**src/rtl/load_store_unit_if.sv**
```systemverilog
// Core-side request/response and word-memory signals of the load/store unit.
interface load_store_unit_if;
  logic        req;
  logic [3:0]  op;
  logic [31:0] addr;
  logic [31:0] store_data;
  logic [31:0] load_data;
  logic        done;
  logic        stall;
  logic [1:0]  err;
  logic [31:0] mem_address;
  logic [31:0] mem_write_data;
  logic [31:0] mem_read_data;
  logic        mem_flag_write;
  logic        mem_flag_read;

  modport slave (
    input  req, op, addr, store_data, mem_read_data,
    output load_data, done, stall, err,
           mem_address, mem_write_data, mem_flag_write, mem_flag_read
  );

  modport master (
    output req, op, addr, store_data, mem_read_data,
    input  load_data, done, stall, err,
           mem_address, mem_write_data, mem_flag_write, mem_flag_read
  );
endinterface

```
**src/rtl/load_store_unit.sv**
```systemverilog
// Byte/half/word load-store to a word memory; SB/SH via read-modify-write.
// done after 1 (error), 2 (LW/LB/LH/SW) or 3 (SB/SH) cycles; stalls the core meanwhile.
module load_store_unit #(
  parameter int MEM_WORDS = 32
) (
  input logic              clock,
  input logic              reset,
  load_store_unit_if.slave bus
);

  localparam logic [3:0] OP_LB = 4'd0, OP_LH = 4'd1, OP_LW = 4'd2, OP_LBU = 4'd4,
                         OP_LHU = 4'd5, OP_SB = 4'd8, OP_SH = 4'd9, OP_SW = 4'd10;
  localparam logic [31:0] MEM_WORDS_W = MEM_WORDS;

  typedef enum logic [2:0] {IDLE, LD_RD, ST_WR, RMW_RD, RMW_WR, DONE} state_t;

  // Only the fields still needed after acceptance are kept.
  typedef struct packed {
    logic [3:0]  op;
    logic [1:0]  lane;
    logic [15:0] sd;
  } acc_t;

  state_t      state, next_state;
  acc_t        acc;
  logic        accept, is_load, is_store, is_half, is_word;
  logic [1:0]  chk_err, err_q, err_nxt;
  logic [7:0]  rd_byte;
  logic [15:0] rd_half;
  logic [31:0] load_q, load_nxt, wdata_q, wdata_nxt, maddr_q, maddr_nxt, merged;
  logic        done_q, done_nxt, rd_q, rd_nxt, wr_q, wr_nxt;

  assign accept = (state == IDLE) && bus.req;

  always_comb begin
    is_load  = bus.op inside {OP_LB, OP_LH, OP_LW, OP_LBU, OP_LHU};
    is_store = bus.op inside {OP_SB, OP_SH, OP_SW};
    is_half  = bus.op inside {OP_LH, OP_LHU, OP_SH};
    is_word  = bus.op inside {OP_LW, OP_SW};
    chk_err  = 2'b00;
    if (!(is_load || is_store))
      chk_err = 2'b11;
    else if ((is_half && bus.addr[0]) || (is_word && (bus.addr[1:0] != 2'b00)))
      chk_err = 2'b01;
    else if ({2'b00, bus.addr[31:2]} >= MEM_WORDS_W)
      chk_err = 2'b10;
  end

  always_ff @(posedge clock) begin
    if (reset) begin
      state   <= IDLE;
      acc     <= '0;
      load_q  <= '0;
      wdata_q <= '0;
      maddr_q <= '0;
      err_q   <= 2'b00;
      done_q  <= 1'b0;
      rd_q    <= 1'b0;
      wr_q    <= 1'b0;
    end else begin
      state   <= next_state;
      if (accept)
        acc <= '{op: bus.op, lane: bus.addr[1:0], sd: bus.store_data[15:0]};
      load_q  <= load_nxt;
      wdata_q <= wdata_nxt;
      maddr_q <= maddr_nxt;
      err_q   <= err_nxt;
      done_q  <= done_nxt;
      rd_q    <= rd_nxt;
      wr_q    <= wr_nxt;
    end
  end

  always_comb begin
    next_state = state;
    case (state)
      IDLE: if (bus.req) begin
        if (chk_err != 2'b00)     next_state = DONE;
        else if (is_load)         next_state = LD_RD;
        else if (bus.op == OP_SW) next_state = ST_WR;
        else                      next_state = RMW_RD;
      end
      LD_RD:   next_state = DONE;
      ST_WR:   next_state = DONE;
      RMW_RD:  next_state = RMW_WR;
      RMW_WR:  next_state = DONE;
      DONE:    next_state = IDLE;
      default: next_state = IDLE;
    endcase
  end

  // Output registers are loaded from next-cycle values so every mem_* pin is a flop.
  always_comb begin
    rd_byte   = bus.mem_read_data[{acc.lane, 3'b000} +: 8];
    rd_half   = bus.mem_read_data[{acc.lane[1], 4'b0000} +: 16];
    merged    = bus.mem_read_data;
    if (acc.op == OP_SB)
      merged[{acc.lane, 3'b000} +: 8] = acc.sd[7:0];
    else
      merged[{acc.lane[1], 4'b0000} +: 16] = acc.sd;

    load_nxt  = load_q;
    if (state == LD_RD) begin
      case (acc.op)
        OP_LB:   load_nxt = {{24{rd_byte[7]}}, rd_byte};
        OP_LBU:  load_nxt = {24'h0, rd_byte};
        OP_LH:   load_nxt = {{16{rd_half[15]}}, rd_half};
        OP_LHU:  load_nxt = {16'h0, rd_half};
        default: load_nxt = bus.mem_read_data;
      endcase
    end

    wdata_nxt = wdata_q;
    if (accept && next_state == ST_WR) wdata_nxt = bus.store_data;
    else if (state == RMW_RD)          wdata_nxt = merged;

    maddr_nxt = accept ? {2'b00, bus.addr[31:2]} : maddr_q;
    err_nxt   = accept ? chk_err : err_q;
    done_nxt  = (next_state == DONE);
    rd_nxt    = (next_state == LD_RD) || (next_state == RMW_RD);
    wr_nxt    = (next_state == ST_WR) || (next_state == RMW_WR);
  end

  assign bus.load_data      = load_q;
  assign bus.done           = done_q;
  assign bus.stall          = bus.req & ~done_q;
  assign bus.err            = err_q;
  assign bus.mem_address    = maddr_q;
  assign bus.mem_write_data = wdata_q;
  assign bus.mem_flag_read  = rd_q;
  assign bus.mem_flag_write = wr_q;

endmodule

```
**src/flat_wrapper.sv**
```systemverilog
// flat-port wrapper written by rule: the top's interface ports become plain ports
module load_store_unit_flat 
#(
  parameter int MEM_WORDS = 32
)
  (clock, reset, bus_req, bus_op, bus_addr, bus_store_data, bus_mem_read_data, bus_load_data, bus_done, bus_stall, bus_err, bus_mem_address, bus_mem_write_data, bus_mem_flag_write, bus_mem_flag_read);
  load_store_unit_if bus_i ();
  input logic clock;
  input logic reset;
  input wire logic [$bits(bus_i.req)-1:0] bus_req;
  input wire logic [$bits(bus_i.op)-1:0] bus_op;
  input wire logic [$bits(bus_i.addr)-1:0] bus_addr;
  input wire logic [$bits(bus_i.store_data)-1:0] bus_store_data;
  input wire logic [$bits(bus_i.mem_read_data)-1:0] bus_mem_read_data;
  output wire logic [$bits(bus_i.load_data)-1:0] bus_load_data;
  output wire logic [$bits(bus_i.done)-1:0] bus_done;
  output wire logic [$bits(bus_i.stall)-1:0] bus_stall;
  output wire logic [$bits(bus_i.err)-1:0] bus_err;
  output wire logic [$bits(bus_i.mem_address)-1:0] bus_mem_address;
  output wire logic [$bits(bus_i.mem_write_data)-1:0] bus_mem_write_data;
  output wire logic [$bits(bus_i.mem_flag_write)-1:0] bus_mem_flag_write;
  output wire logic [$bits(bus_i.mem_flag_read)-1:0] bus_mem_flag_read;
  assign bus_i.req = bus_req;
  assign bus_i.op = bus_op;
  assign bus_i.addr = bus_addr;
  assign bus_i.store_data = bus_store_data;
  assign bus_i.mem_read_data = bus_mem_read_data;
  assign bus_load_data = bus_i.load_data;
  assign bus_done = bus_i.done;
  assign bus_stall = bus_i.stall;
  assign bus_err = bus_i.err;
  assign bus_mem_address = bus_i.mem_address;
  assign bus_mem_write_data = bus_i.mem_write_data;
  assign bus_mem_flag_write = bus_i.mem_flag_write;
  assign bus_mem_flag_read = bus_i.mem_flag_read;
  load_store_unit #(.MEM_WORDS(MEM_WORDS)) u_core (.clock(clock), .reset(reset), .bus(bus_i));
endmodule
```
**config.mk**
```make
export PLATFORM = ihp-sg13g2
export DESIGN_NAME = load_store_unit_flat
export DESIGN_NICKNAME = d
export VERILOG_FILES = /design/src/rtl/load_store_unit_if.sv /design/src/rtl/load_store_unit.sv /design/src/flat_wrapper.sv
export SDC_FILE = /design/constraint.sdc
export NUM_CORES = 1
export LEC_CHECK = 0
export BUFFER_PORTS_ARGS = -buffer_cell sg13g2_buf_2
export CORE_MARGIN = 30
export CORE_UTILIZATION = 54
export CTS_CLUSTER_DIAMETER = 200
export DETAILED_ROUTE_END_ITERATION = 10
export GPL_TIMING_DRIVEN = 0
export PLACE_DENSITY = 0.81
export SYNTH_ARGS = -nofsm -noshare
export SYNTH_HDL_FRONTEND = slang
export SYNTH_SLANG_ARGS = --single-unit
```
**constraint.sdc**
```tcl
create_clock -name clock -period 1.9 [get_ports clock]
set_clock_uncertainty 0.2 [all_clocks]
set_input_delay 0.095 -clock clock [delete_from_list [all_inputs] [get_ports clock]]
set_output_delay 0.095 -clock clock [all_outputs]
set_load 0.01 [all_outputs]
```
==> impl_metrics.ini, run 1 <==
[place]
gp_congestion = 0.603
place_area_sq_um = 15600
place_hpwl_mm = 31.0
io_buffers = 202
pre_cts_slack_ns = -0.0823

[global_route]
grt_pass1_vias = 8175
use_metal4 = 0.00782
grt_start_max_net_pins = 17
grt-ovfl-total = 0
grt_util_metal2 = 0.315
antenna_found_initial = 1
grt_pass1_wl_mm = 63.0
use_metal3 = 0.196
grt_usage = 0.127
busiest_layer = Metal2

[detailed_routing]
wl_mm = 43.9
drc_errors = 0
final_antenna_net_count = 0
drt_iter0_drc = 744
viasPerCell = 6.17
dr.pass1.iters = 5
vias = 8302
drt-wirelength-per-cell_um = 32.6

[sta]
fin_ws_ns = 0.0196
period_needed_ns = 1.88
hold_viol = 0
slew_violations = 0
holdWs_ns = 0.0736
finalCritPeriodShare = 0.990
drv_fanout = 1
rsz0062_at_grt = no
max_freq_mhz = 532
setup-violations-final = 0
worst_slew_pin_slew_ns = 0.306
tns_ns = 0
worst_slew_margin_rel = 0.878

[power]
total_power_mw = 8.35
p_clk_frac = 0.422
vdd_drop_max_mv = 7.01
p_leak_nw = 426
p_int_mw = 6.70
powerDensity_nw_per_um2 = 443
seqPwrFrac = 0.458
combPwrFrac = 0.119
p_sw_mw = 1.65
swShare = 0.198

[flow_run]
drv_cap = 0

[yosys]
yosysMostFrequentCell = nand2_1
yosysWarnings = 1
ys_seq_elements = 124
syn_area_per_cell_sq_um = 15.5
synth_area_leaders = dfrbpq_1 (49%), nand2_1 (9.1%), a21oi_1 (8.0%)
yosys-top-cells-count = nand2_1 (155), dfrbpq_1 (124), a21oi_1 (110)
yosys.area.top_type = dfrbpq_1
synth_top_area_frac = 0.490
seq_area_frac_synth = 0.490
syn_area_sq_um = 12400
ys.flop_type = dfrbpq_1
ys_types = 32
syn_inst = 800

[worst_setup_path]
crit_type = input port to flop
setup.worst_path.end_class = flop
critPathMaxFanout = 8
start_kind = input port
cp.required_ns = 1.94
crit_arrival_ns = 1.92

[clocking]
cts_buffers = 49
path_clk_slew_ns = 0.02
cts.sinks = 124
cts_root_buffer = buf_8
clock_latency_ns = 0.37
cts_tree = built
cts.path.max_buffers = 3
cts_htree_levels = 5

[die]
fp.dieW_um = 212
num_rows = 40
die_y_um = 212
die_area_sq_um = 44700
core_sq_um = 22900
io_pins = 205
initial_core_util = 0.542
tapCellCount = 0

[cells_and_area]
area_growth_pct = 51.9
finalInstanceArea_sq_um = 18800
fillers = 850
layout.nets = 1446
drive_gt1_frac = 0.233

[outcome]
violations = max-fanout violations
status = finished, violations left

[worst_hold_path]
hp-class = input port to flop
==> power by group through the flow <==
stage	Combinational, mW	Clock, mW	Sequential, mW
2_1_floorplan	0.405	0	3.86
3_3_place_gp	0.759	0	3.84
3_5_place_dp	0.811	0	3.85
4_1_cts	0.955	3.52	3.82
5_1_grt	1.08	3.66	3.84
6_report	0.997	3.53	3.82
==> per-stage QoR <==
| stage | cells | util |
|---|---|---|
| after floorplan | 924 | - |
| after global placement | 1126 | 0.662 |
| after detailed placement | 1185 | 0.681 |
| after CTS | 1344 | 0.823 |
| after global routing | 1346 | 0.824 |
| final | 1346 | 0.824 |
==> worst max-delay path, stage by stage <==
cell and delay, ns:
dlygate4sd3_1 0.38, buf_2 0.09, nor4_2 0.16, nand4_1 0.23, nor2_2 0.13, and4_1 0.19
buf_8 0.11, buf_8 0.08, buf_1 0.19, nand2_1 0.14, a21oi_1 0.11
==> logic make-up after synthesis <==
group | after synthesis | share of synthesized area
buffers and inverters | 99 | 0.0730
AND/OR/NAND/NOR | 296 | 0.199
other | 2 | 0.00117
AO/OA/AOI/OAI | 260 | 0.209
flip-flops | 124 | 0.490
multiplexers | 19 | 0.0278
==> timing repair <==
| item | in CTS | in global routing |
|---|---|---|
| setup buffers | 1 | 1 |
| gates resized for setup | 1 | 4 |
| hold buffers | 105 | 0 |
| hold endpoints to repair | 122 | 0 |
| endpoints found under the setup margin | 8 | 56 |
| pin swaps | 1 | 3 |
==> cells in the final DEF (no fill, tap or decap), types with 20 or more instances in the layout <==
cell type      Yosys  final
buf_2             28    235
nand2_1          155    155
dfrbpq_1         124    124
tiehi              1    124
a21oi_1          110    110
dlygate4sd3_1      0    105
o21ai_1           93     93
buf_1             34     90
nor2_1            44     44
buf_8              7     40
a221oi_1          31     31
inv_1             25     29
nand3_1           21     21
a22oi_1           20     20
==> routing by layer <==
layer	routed length [um]	up-vias
Metal1	-	3847
Metal2	21100	3948
Metal3	19200	501
Metal4	3470	6
Metal5	107	-
==> area by class of cell <==
| cell class | count | area (sq um) | area share |
|---|---|---|---|
| Multi-Input combinational cell | 575 | 5400 | 0.287 |
| Buffer | 74 | 769 | 0.0409 |
| Clock inverter | 4 | 21.8 | 0.00116 |
| Sequential cell | 124 | 6070 | 0.323 |
| Clock buffer | 49 | 1500 | 0.0799 |
| Inverter | 25 | 136 | 0.00723 |
| Antenna cell | 1 | 5.44 | 0.000289 |
| Tie cell | 126 | 914 | 0.0486 |
| Timing Repair Buffer | 368 | 4000 | 0.212 |
==> final timing paths <==
| path | start | depth (start not counted) | slack [ns] | to |
|---|---|---|---|---|
| max | bus_addr[13] | 11 | 0.02 | u_core.bus.mem_write_data[19] |
| min reg2reg | u_core.bus.load_data[3] | 2 | 0.10 | u_core.bus.load_data[3] |
| max reg2reg | u_core.state[1] | 11 | 0.06 | u_core.bus.mem_write_data[19] |
| min | bus_addr[4] | 4 | 0.07 | u_core.bus.mem_address[2] |
==> flip-flops by register name, summed over array words and instances (netlist names) <==
signal / flops
u_core.bus.mem_address: 30
u_core.bus.done: 1
u_core.state: 3
u_core.bus.mem_flag_write: 1
u_core.bus.mem_flag_read: 1
u_core.bus.mem_write_data: 32
u_core.bus.load_data: 32
u_core.acc: 22
u_core.bus.err: 2
Note: power is estimated with default switching activity, not from simulation.
==> inputs of run 2 (changes only) <==
--- a/config.mk
+++ b/config.mk
@@ -6,10 +6,13 @@
 export NUM_CORES = 1
 export LEC_CHECK = 0
 export BUFFER_PORTS_ARGS = -buffer_cell sg13g2_buf_2
+export CELL_PAD_IN_SITES_DETAIL_PLACEMENT = 1
+export CELL_PAD_IN_SITES_GLOBAL_PLACEMENT = 1
 export CORE_MARGIN = 30
-export CORE_UTILIZATION = 54
+export CORE_UTILIZATION = 42
 export CTS_CLUSTER_DIAMETER = 200
 export DETAILED_ROUTE_END_ITERATION = 10
+export GPL_ROUTABILITY_DRIVEN = 0
 export GPL_TIMING_DRIVEN = 0
 export PLACE_DENSITY = 0.81
 export SYNTH_ARGS = -nofsm -noshare
==> run 2 against run 1 <==
Compared with the run above: the flow still finishes with violations (max-fanout violations); maximum frequency increased by 3.1%; combinational power about the same; sequential power about the same; worst hold slack better by 0.0036 ns; via count decreased by 1.7%; clock power about the same; register-to-register slack better by 0.02 ns; final cell count rose by 0.15%; global-route usage is 1.1 points lower; critical endpoint is now u_core.bus.mem_write_data[21]; largest cell class unchanged.
==> impl_metrics.ini, run 2 (synthesized netlist as in run 1, its figures left out) <==
[detailed_routing]
final_antenna_net_count = 0
viasPerCell = 6.05
drt-wirelength-per-cell_um = 36.0
dr.pass1.iters = 4
drc_errors = 0
vias = 8159
wl_mm = 48.5
drt_iter0_drc = 609

[die]
core_sq_um = 29100
die_area_sq_um = 53700
initial_core_util = 0.425
die_y_um = 232
fp.dieW_um = 232
num_rows = 45
io_pins = 205
tapCellCount = 0

[worst_setup_path]
crit_arrival_ns = 1.85
crit_type = input port to flop
reg2reg_setup_slack_ns = 0.08
rr_startpoint = u_core.state[0]
setup.worst_path.end_class = flop
cp.required_ns = 1.93
reg2reg_to = u_core.bus.load_data[13]
start_kind = input port
r2r_cells = 8
crit_start = bus_addr[29]
critPathMaxFanout = 8

[power]
vdd_drop_max_mv = 7.78
powerDensity_nw_per_um2 = 444
p_leak_nw = 647
total_power_mw = 8.40

[cells_and_area]
antenna_cells = 0
drive_gt1_frac = 0.244
area_growth_pct = 52.6
finalInstanceArea_sq_um = 18900
fillers = 1909
layout.nets = 1449
final_cell_mix = buf_2 (244), nand2_1 (155), dfrbpq_1 (124), tiehi (124), a21oi_1 (109)
final_common_cell = buf_2
final_cells = 1348

[clocking]
path_clk_slew_ns = 0.03
cts_htree_levels = 5
cts_tree = built
cts_buffers = 49
cts.path.max_buffers = 3
cts.sinks = 124
cts_root_buffer = buf_8
clock_latency_ns = 0.37

[global_route]
grt_start_max_net_pins = 17
antenna_found_initial = 0
grt_pass1_wl_mm = 68.8
grt-ovfl-total = 0
grt_pass1_vias = 8337
grt_usage = 0.116

[place]
place_area_sq_um = 15600
dp_cells = 1185
place_hpwl_mm = 34.1
io_buffers = 202

[worst_hold_path]
hold_depth = 4
hp-class = input port to flop
min_to = u_core.bus.mem_write_data[2]
worst_hold_startpoint = bus_store_data[2]

[sta]
max_freq_mhz = 548
rsz0062_at_grt = no
worst_slew_pin_slew_ns = 0.321
drv_fanout = 1
finalCritPeriodShare = 0.960
hold_viol = 0
tns_ns = 0
worst_slew_margin_rel = 0.872
setup-violations-final = 0
period_needed_ns = 1.82
slew_violations = 0

[outcome]
status = finished, violations left
violations = max-fanout violations

[flow_run]
drv_cap = 0
run 2: changes by cell type in the layout (fill, tap and decap cells not counted), sizes merged:
cell and delta:
buf +3, antennanp -1
run 2: critical path, cell delays in order:
cell and delay (ns):
dlygate4sd3_1 0.37, buf_2 0.09, nor4_2 0.23, nand3_1 0.20
nor2_2 0.14, and4_1 0.19, buf_8 0.11, buf_8 0.08
buf_2 0.13, a22oi_1 0.10, a21oi_1 0.12
run 2: routing by layer:
layer	GRT usage	wire, um
Metal5	0	59
Metal4	0.00603	2510
Metal3	0.172	20500
Metal2	0.301	25400
run 2: final cells by class:
type                       count  area (sq um)  area share
clock buffer                  49          1500      0.0795
multi-input combinational    575          5430       0.287
inverter                      25           136     0.00719
buffer                        74           771      0.0408
timing repair buffer         371          4060       0.215
tie                          126           914      0.0483
clock inverter                 4          21.8     0.00115
sequential                   124          6070       0.321
run 2: worst max-delay path by stage:
stage / to / slack, ns / cells after the start
finish: u_core.bus.mem_write_data[21] / 0.08 / 11
global route: u_core.bus.load_data[13] / 0.003 / 8
CTS: u_core.bus.load_data[13] / 0.008 / 8
detailed placement: u_core.bus.mem_write_data[11] / -0.15 / 11
global placement: u_core.bus.mem_write_data[2] / 0.19 / 9
floorplan: u_core.bus.mem_write_data[10] / 0.53 / 9
run 2: where the power goes:
| group | internal [mW] | switching [mW] | total (mW) |
|---|---|---|---|
| Clock | 2.50 | 1.05 | 3.55 |
| Sequential | 3.76 | 0.0693 | 3.83 |
| Combinational | 0.446 | 0.577 | 1.02 |
run 2: repair_timing:
item                       CTS  global route
setup endpoints to repair   35            76
resized for setup            4            19
setup buffers                2             3
pin swaps                    1             8
hold buffers               105             0
hold endpoints to repair   121             0
run 2: stage by stage:
step | utilization | hold WS (ns) | setup slack (ns)
final | 0.649 | 0.0771 | 0.0754
after global routing | 0.649 | 0.0619 | 0.00293
after CTS | 0.646 | 0.0535 | 0.00792
after detailed placement | 0.534 | 0.0707 | -0.154
after global placement | 0.519 | 0.0680 | 0.185
after floorplan | - | -0.00617 | 0.528
==> inputs of run 3 (changes only) <==
--- a/config.mk
+++ b/config.mk
@@ -5,16 +5,17 @@
 export SDC_FILE = /design/constraint.sdc
 export NUM_CORES = 1
 export LEC_CHECK = 0
+export ABC_AREA = 1
 export BUFFER_PORTS_ARGS = -buffer_cell sg13g2_buf_2
-export CELL_PAD_IN_SITES_DETAIL_PLACEMENT = 1
-export CELL_PAD_IN_SITES_GLOBAL_PLACEMENT = 1
+export CELL_PAD_IN_SITES_DETAIL_PLACEMENT = 2
+export CELL_PAD_IN_SITES_GLOBAL_PLACEMENT = 2
 export CORE_MARGIN = 30
-export CORE_UTILIZATION = 42
+export CORE_UTILIZATION = 33
 export CTS_CLUSTER_DIAMETER = 200
 export DETAILED_ROUTE_END_ITERATION = 10
 export GPL_ROUTABILITY_DRIVEN = 0
 export GPL_TIMING_DRIVEN = 0
-export PLACE_DENSITY = 0.81
+export PLACE_DENSITY = 0.8
 export SYNTH_ARGS = -nofsm -noshare
 export SYNTH_HDL_FRONTEND = slang
 export SYNTH_SLANG_ARGS = --single-unit
==> run 3 against run 2 <==
Compared with the run above: the run still ends with max-fanout violations unresolved; die area increased by 22%; critical path type is now flop to flop; register-to-register slack improved by 0.02 ns; worst hold slack got worse by 0.062 ns; cell area increased by 2.2%; wire length increased by 7.7%; flip-flop and latch count unchanged; critical path depth increased by 2; final cell count increased by 10%; area after synthesis increased by 2.8%; total power increased by 31%; global-route usage decreased by 1.2 points; sequential power increased by 22%.
==> impl_metrics.ini, run 3 <==
[outcome]
status = finished, violations left
violations = max-fanout violations

[yosys]
syn_inst = 930
ys.flop_type = dfrbpq_1
yosysMostFrequentCell = nand2_1
yosys-top-cells-count = nand2_1 (157), a21oi_1 (135), dfrbpq_1 (124)
synth_top_area_frac = 0.476
synth_comb_area_leader = simple AND/OR/NAND/NOR gates
syn_area_per_cell_sq_um = 13.7
synth-xor-area-share = 0.00114
yosys.area_share.simple = 0.229
synth-compound-area-share = 0.194
yosys.area.top_type = dfrbpq_1
seq_area_frac_synth = 0.476
synthMuxAreaShare = 0.00142
synth_area_leaders = dfrbpq_1 (48%), a21oi_1 (9.6%), nand2_1 (8.9%)
ys_seq_elements = 124
syn_area_sq_um = 12700
ys_types = 29
yosysWarnings = 1

[clocking]
cts_buffers = 49
path_clk_slew_ns = 0.02
cts_root_buffer = buf_8
clock_latency_ns = 0.37
cts.sinks = 124
cts_tree = built
cts_htree_levels = 5
cts.path.max_buffers = 3

[sta]
max_freq_mhz = 556
worst_slew_margin_rel = 0.692
slew_violations = 0
finalCritPeriodShare = 0.947
worst_slew_pin_slew_ns = 0.771
holdWs_ns = 0.0150
period_needed_ns = 1.80
setup-violations-final = 0
hold_viol = 0
rsz0062_at_grt = no
drv_fanout = 1
tns_ns = 0

[place]
io_buffers = 201
place_hpwl_mm = 38.9

[cells_and_area]
fillers = 2476
multiInputGateArea_sq_um = 5430
area_growth_pct = 51.6
layout.nets = 1587
final-seq-area_sq_um = 6070
final_common_cell = buf_2
drive_gt1_frac = 0.201
antenna_cells = 0
final_cell_mix = buf_2 (222), nand2_1 (156), a21oi_1 (135)

[worst_setup_path]
reg2reg_setup_slack_ns = 0.1
crit_arrival_ns = 1.84
reg2reg_to = u_core.bus.mem_write_data[0]
crit_type = flop to flop
cp.required_ns = 1.94
start_kind = flop
critPathMaxStageDelay_ns = 0.20
cp_num_buf_inv = 6
r2r_cells = 13
crit_top_cell = buf_4
rr_startpoint = u_core.state[1]
crit_family = buffers and inverters
critPathMaxFanout = 8
setup.worst_path.end_class = flop
slowest_stage = dfrbpq_1
path_cells = nor2_2 > and2_1 > buf_2 > nand2_2 > nor2_2 > nand3_1 > buf_4 > buf_8 > buf_2 > buf_4 > buf_4 > nand3_1 > a21oi_1

[die]
tapCellCount = 0
initial_core_util = 0.337
die_y_um = 257
core_sq_um = 37800
io_pins = 205
die_area_sq_um = 65800
fp.dieW_um = 257
num_rows = 51

[power]
vdd_drop_max_mv = 12.7
powerDensity_nw_per_um2 = 571
p_leak_nw = 1260

[detailed_routing]
final_antenna_net_count = 0
drt-wirelength-per-cell_um = 35.2
vias = 8442
wl_metal2_mm = 27.8
wl_mm = 52.2
drt_iter0_drc = 399
viasPerCell = 5.68
dr.pass1.iters = 4
routed-wl-metal3_mm = 23.0
drc_errors = 0
wl_metal4_mm = 1.32

[global_route]
grt_pass1_vias = 9167
grt_start_max_net_pins = 17
antenna_found_initial = 0
grt_pass1_wl_mm = 75.3
grt-ovfl-total = 0
grt_usage = 0.104

[worst_hold_path]
min_to = u_core.bus.mem_write_data[21]
worst_hold_startpoint = bus_op[2]
hold_depth = 6
hp-class = input port to flop

[flow_run]
drv_cap = 0
## run 3: changes by cell type in the layout (fill, tap and decap cells not counted), moves of 11 or more
cell      previous run  this run
nand3_1             21        74
buf_2              244       222
o21ai_1             93       112
or3_1               16         0
mux2_1              19         1
nand4_1              2        30
buf_1               82       108
a221oi_1            31         9
a21oi_1            109       135
inv_1               29       120
a22oi_1             20         9
## run 3: through the flow
stage	instances	instance area (sq um)	power, mW	utilization	setup WS (ns)
2_1_floorplan	1054	13600	5.93	-	0.540
3_3_place_gp	1255	15500	6.98	0.409	0.0182
3_5_place_dp	1320	15900	7.22	0.421	-0.292
4_1_cts	1481	19200	10.9	0.508	0.00428
5_1_grt	1486	19300	11.5	0.511	0.000467
6_report	1486	19300	11.0	0.511	0.0999
## run 3: cells by family (layout without fill, tap and decap cells)
kind of cell,count (synthesis),count (layout)
flip-flops,124,124
other,2,126
multiplexers,1,1
buffers and inverters,188,620
AO/OA/AOI/OAI,265,265
XOR/XNOR,1,1
AND/OR/NAND/NOR,349,349
## run 3: metal layers
| layer | part of all wire | up-vias | GRT usage |
|---|---|---|---|
| Metal3 | 0.44 | 186 | 0.164 |
| Metal2 | 0.53 | 4048 | 0.259 |
| Metal4 | 0.025 | 8 | 0.00138 |
| Metal5 | 0.00094 | - | 0 |
| Metal1 | - | 4200 | - |
## run 3: worst register-to-register path: stages, from the launching register on
cell and delay [ns]:
dfrbpq_1 0.20, nor2_2 0.08, and2_1 0.10, buf_2 0.11, nand2_2 0.07, nor2_2 0.13
nand3_1 0.12, buf_4 0.13, buf_8 0.08, buf_2 0.11, buf_4 0.10, buf_4 0.10
nand3_1 0.06, a21oi_1 0.08
## run 3: final cells by class
cell class / instances / share of cell area
flip-flops and latches: 124 / 0.314
multi-input cells: 616 / 0.281
repair buffers: 379 / 0.214
clock buffers: 49 / 0.0778
tie cells: 126 / 0.0473
inverters: 118 / 0.0334
plain buffers: 70 / 0.0311
clock inverters: 4 / 0.00113
## run 3: power by group
part,internal [mW],switching [mW],total [mW]
Combinational,1.02,1.80,2.82
Sequential,4.39,0.261,4.66
Clock,2.50,1.06,3.56
## run 3: how the worst max path moves through the flow
stage	from	end	slack, ns	cells past startpoint
global route	u_core.state[1]	u_core.bus.mem_write_data[15]	0.0005	11
global placement	bus_op[1]	u_core.bus.mem_write_data[2]	0.02	9
CTS	u_core.acc[17]	u_core.bus.load_data[22]	0.004	12
detailed placement	bus_op[1]	u_core.bus.mem_write_data[3]	-0.29	11
finish	u_core.state[1]	u_core.bus.mem_write_data[0]	0.1	13
floorplan	u_core.state[1]	u_core.bus.mem_write_data[0]	0.54	11
## run 3: timing repair
action / in CTS / in global routing
gates cloned: 0 / 0
resized for setup: 3 / 20
hold buffers: 105 / 0
pin swaps: 2 / 3
endpoints found under the hold margin: 119 / 0
setup endpoints to repair: 15 / 45
setup buffers: 3 / 5
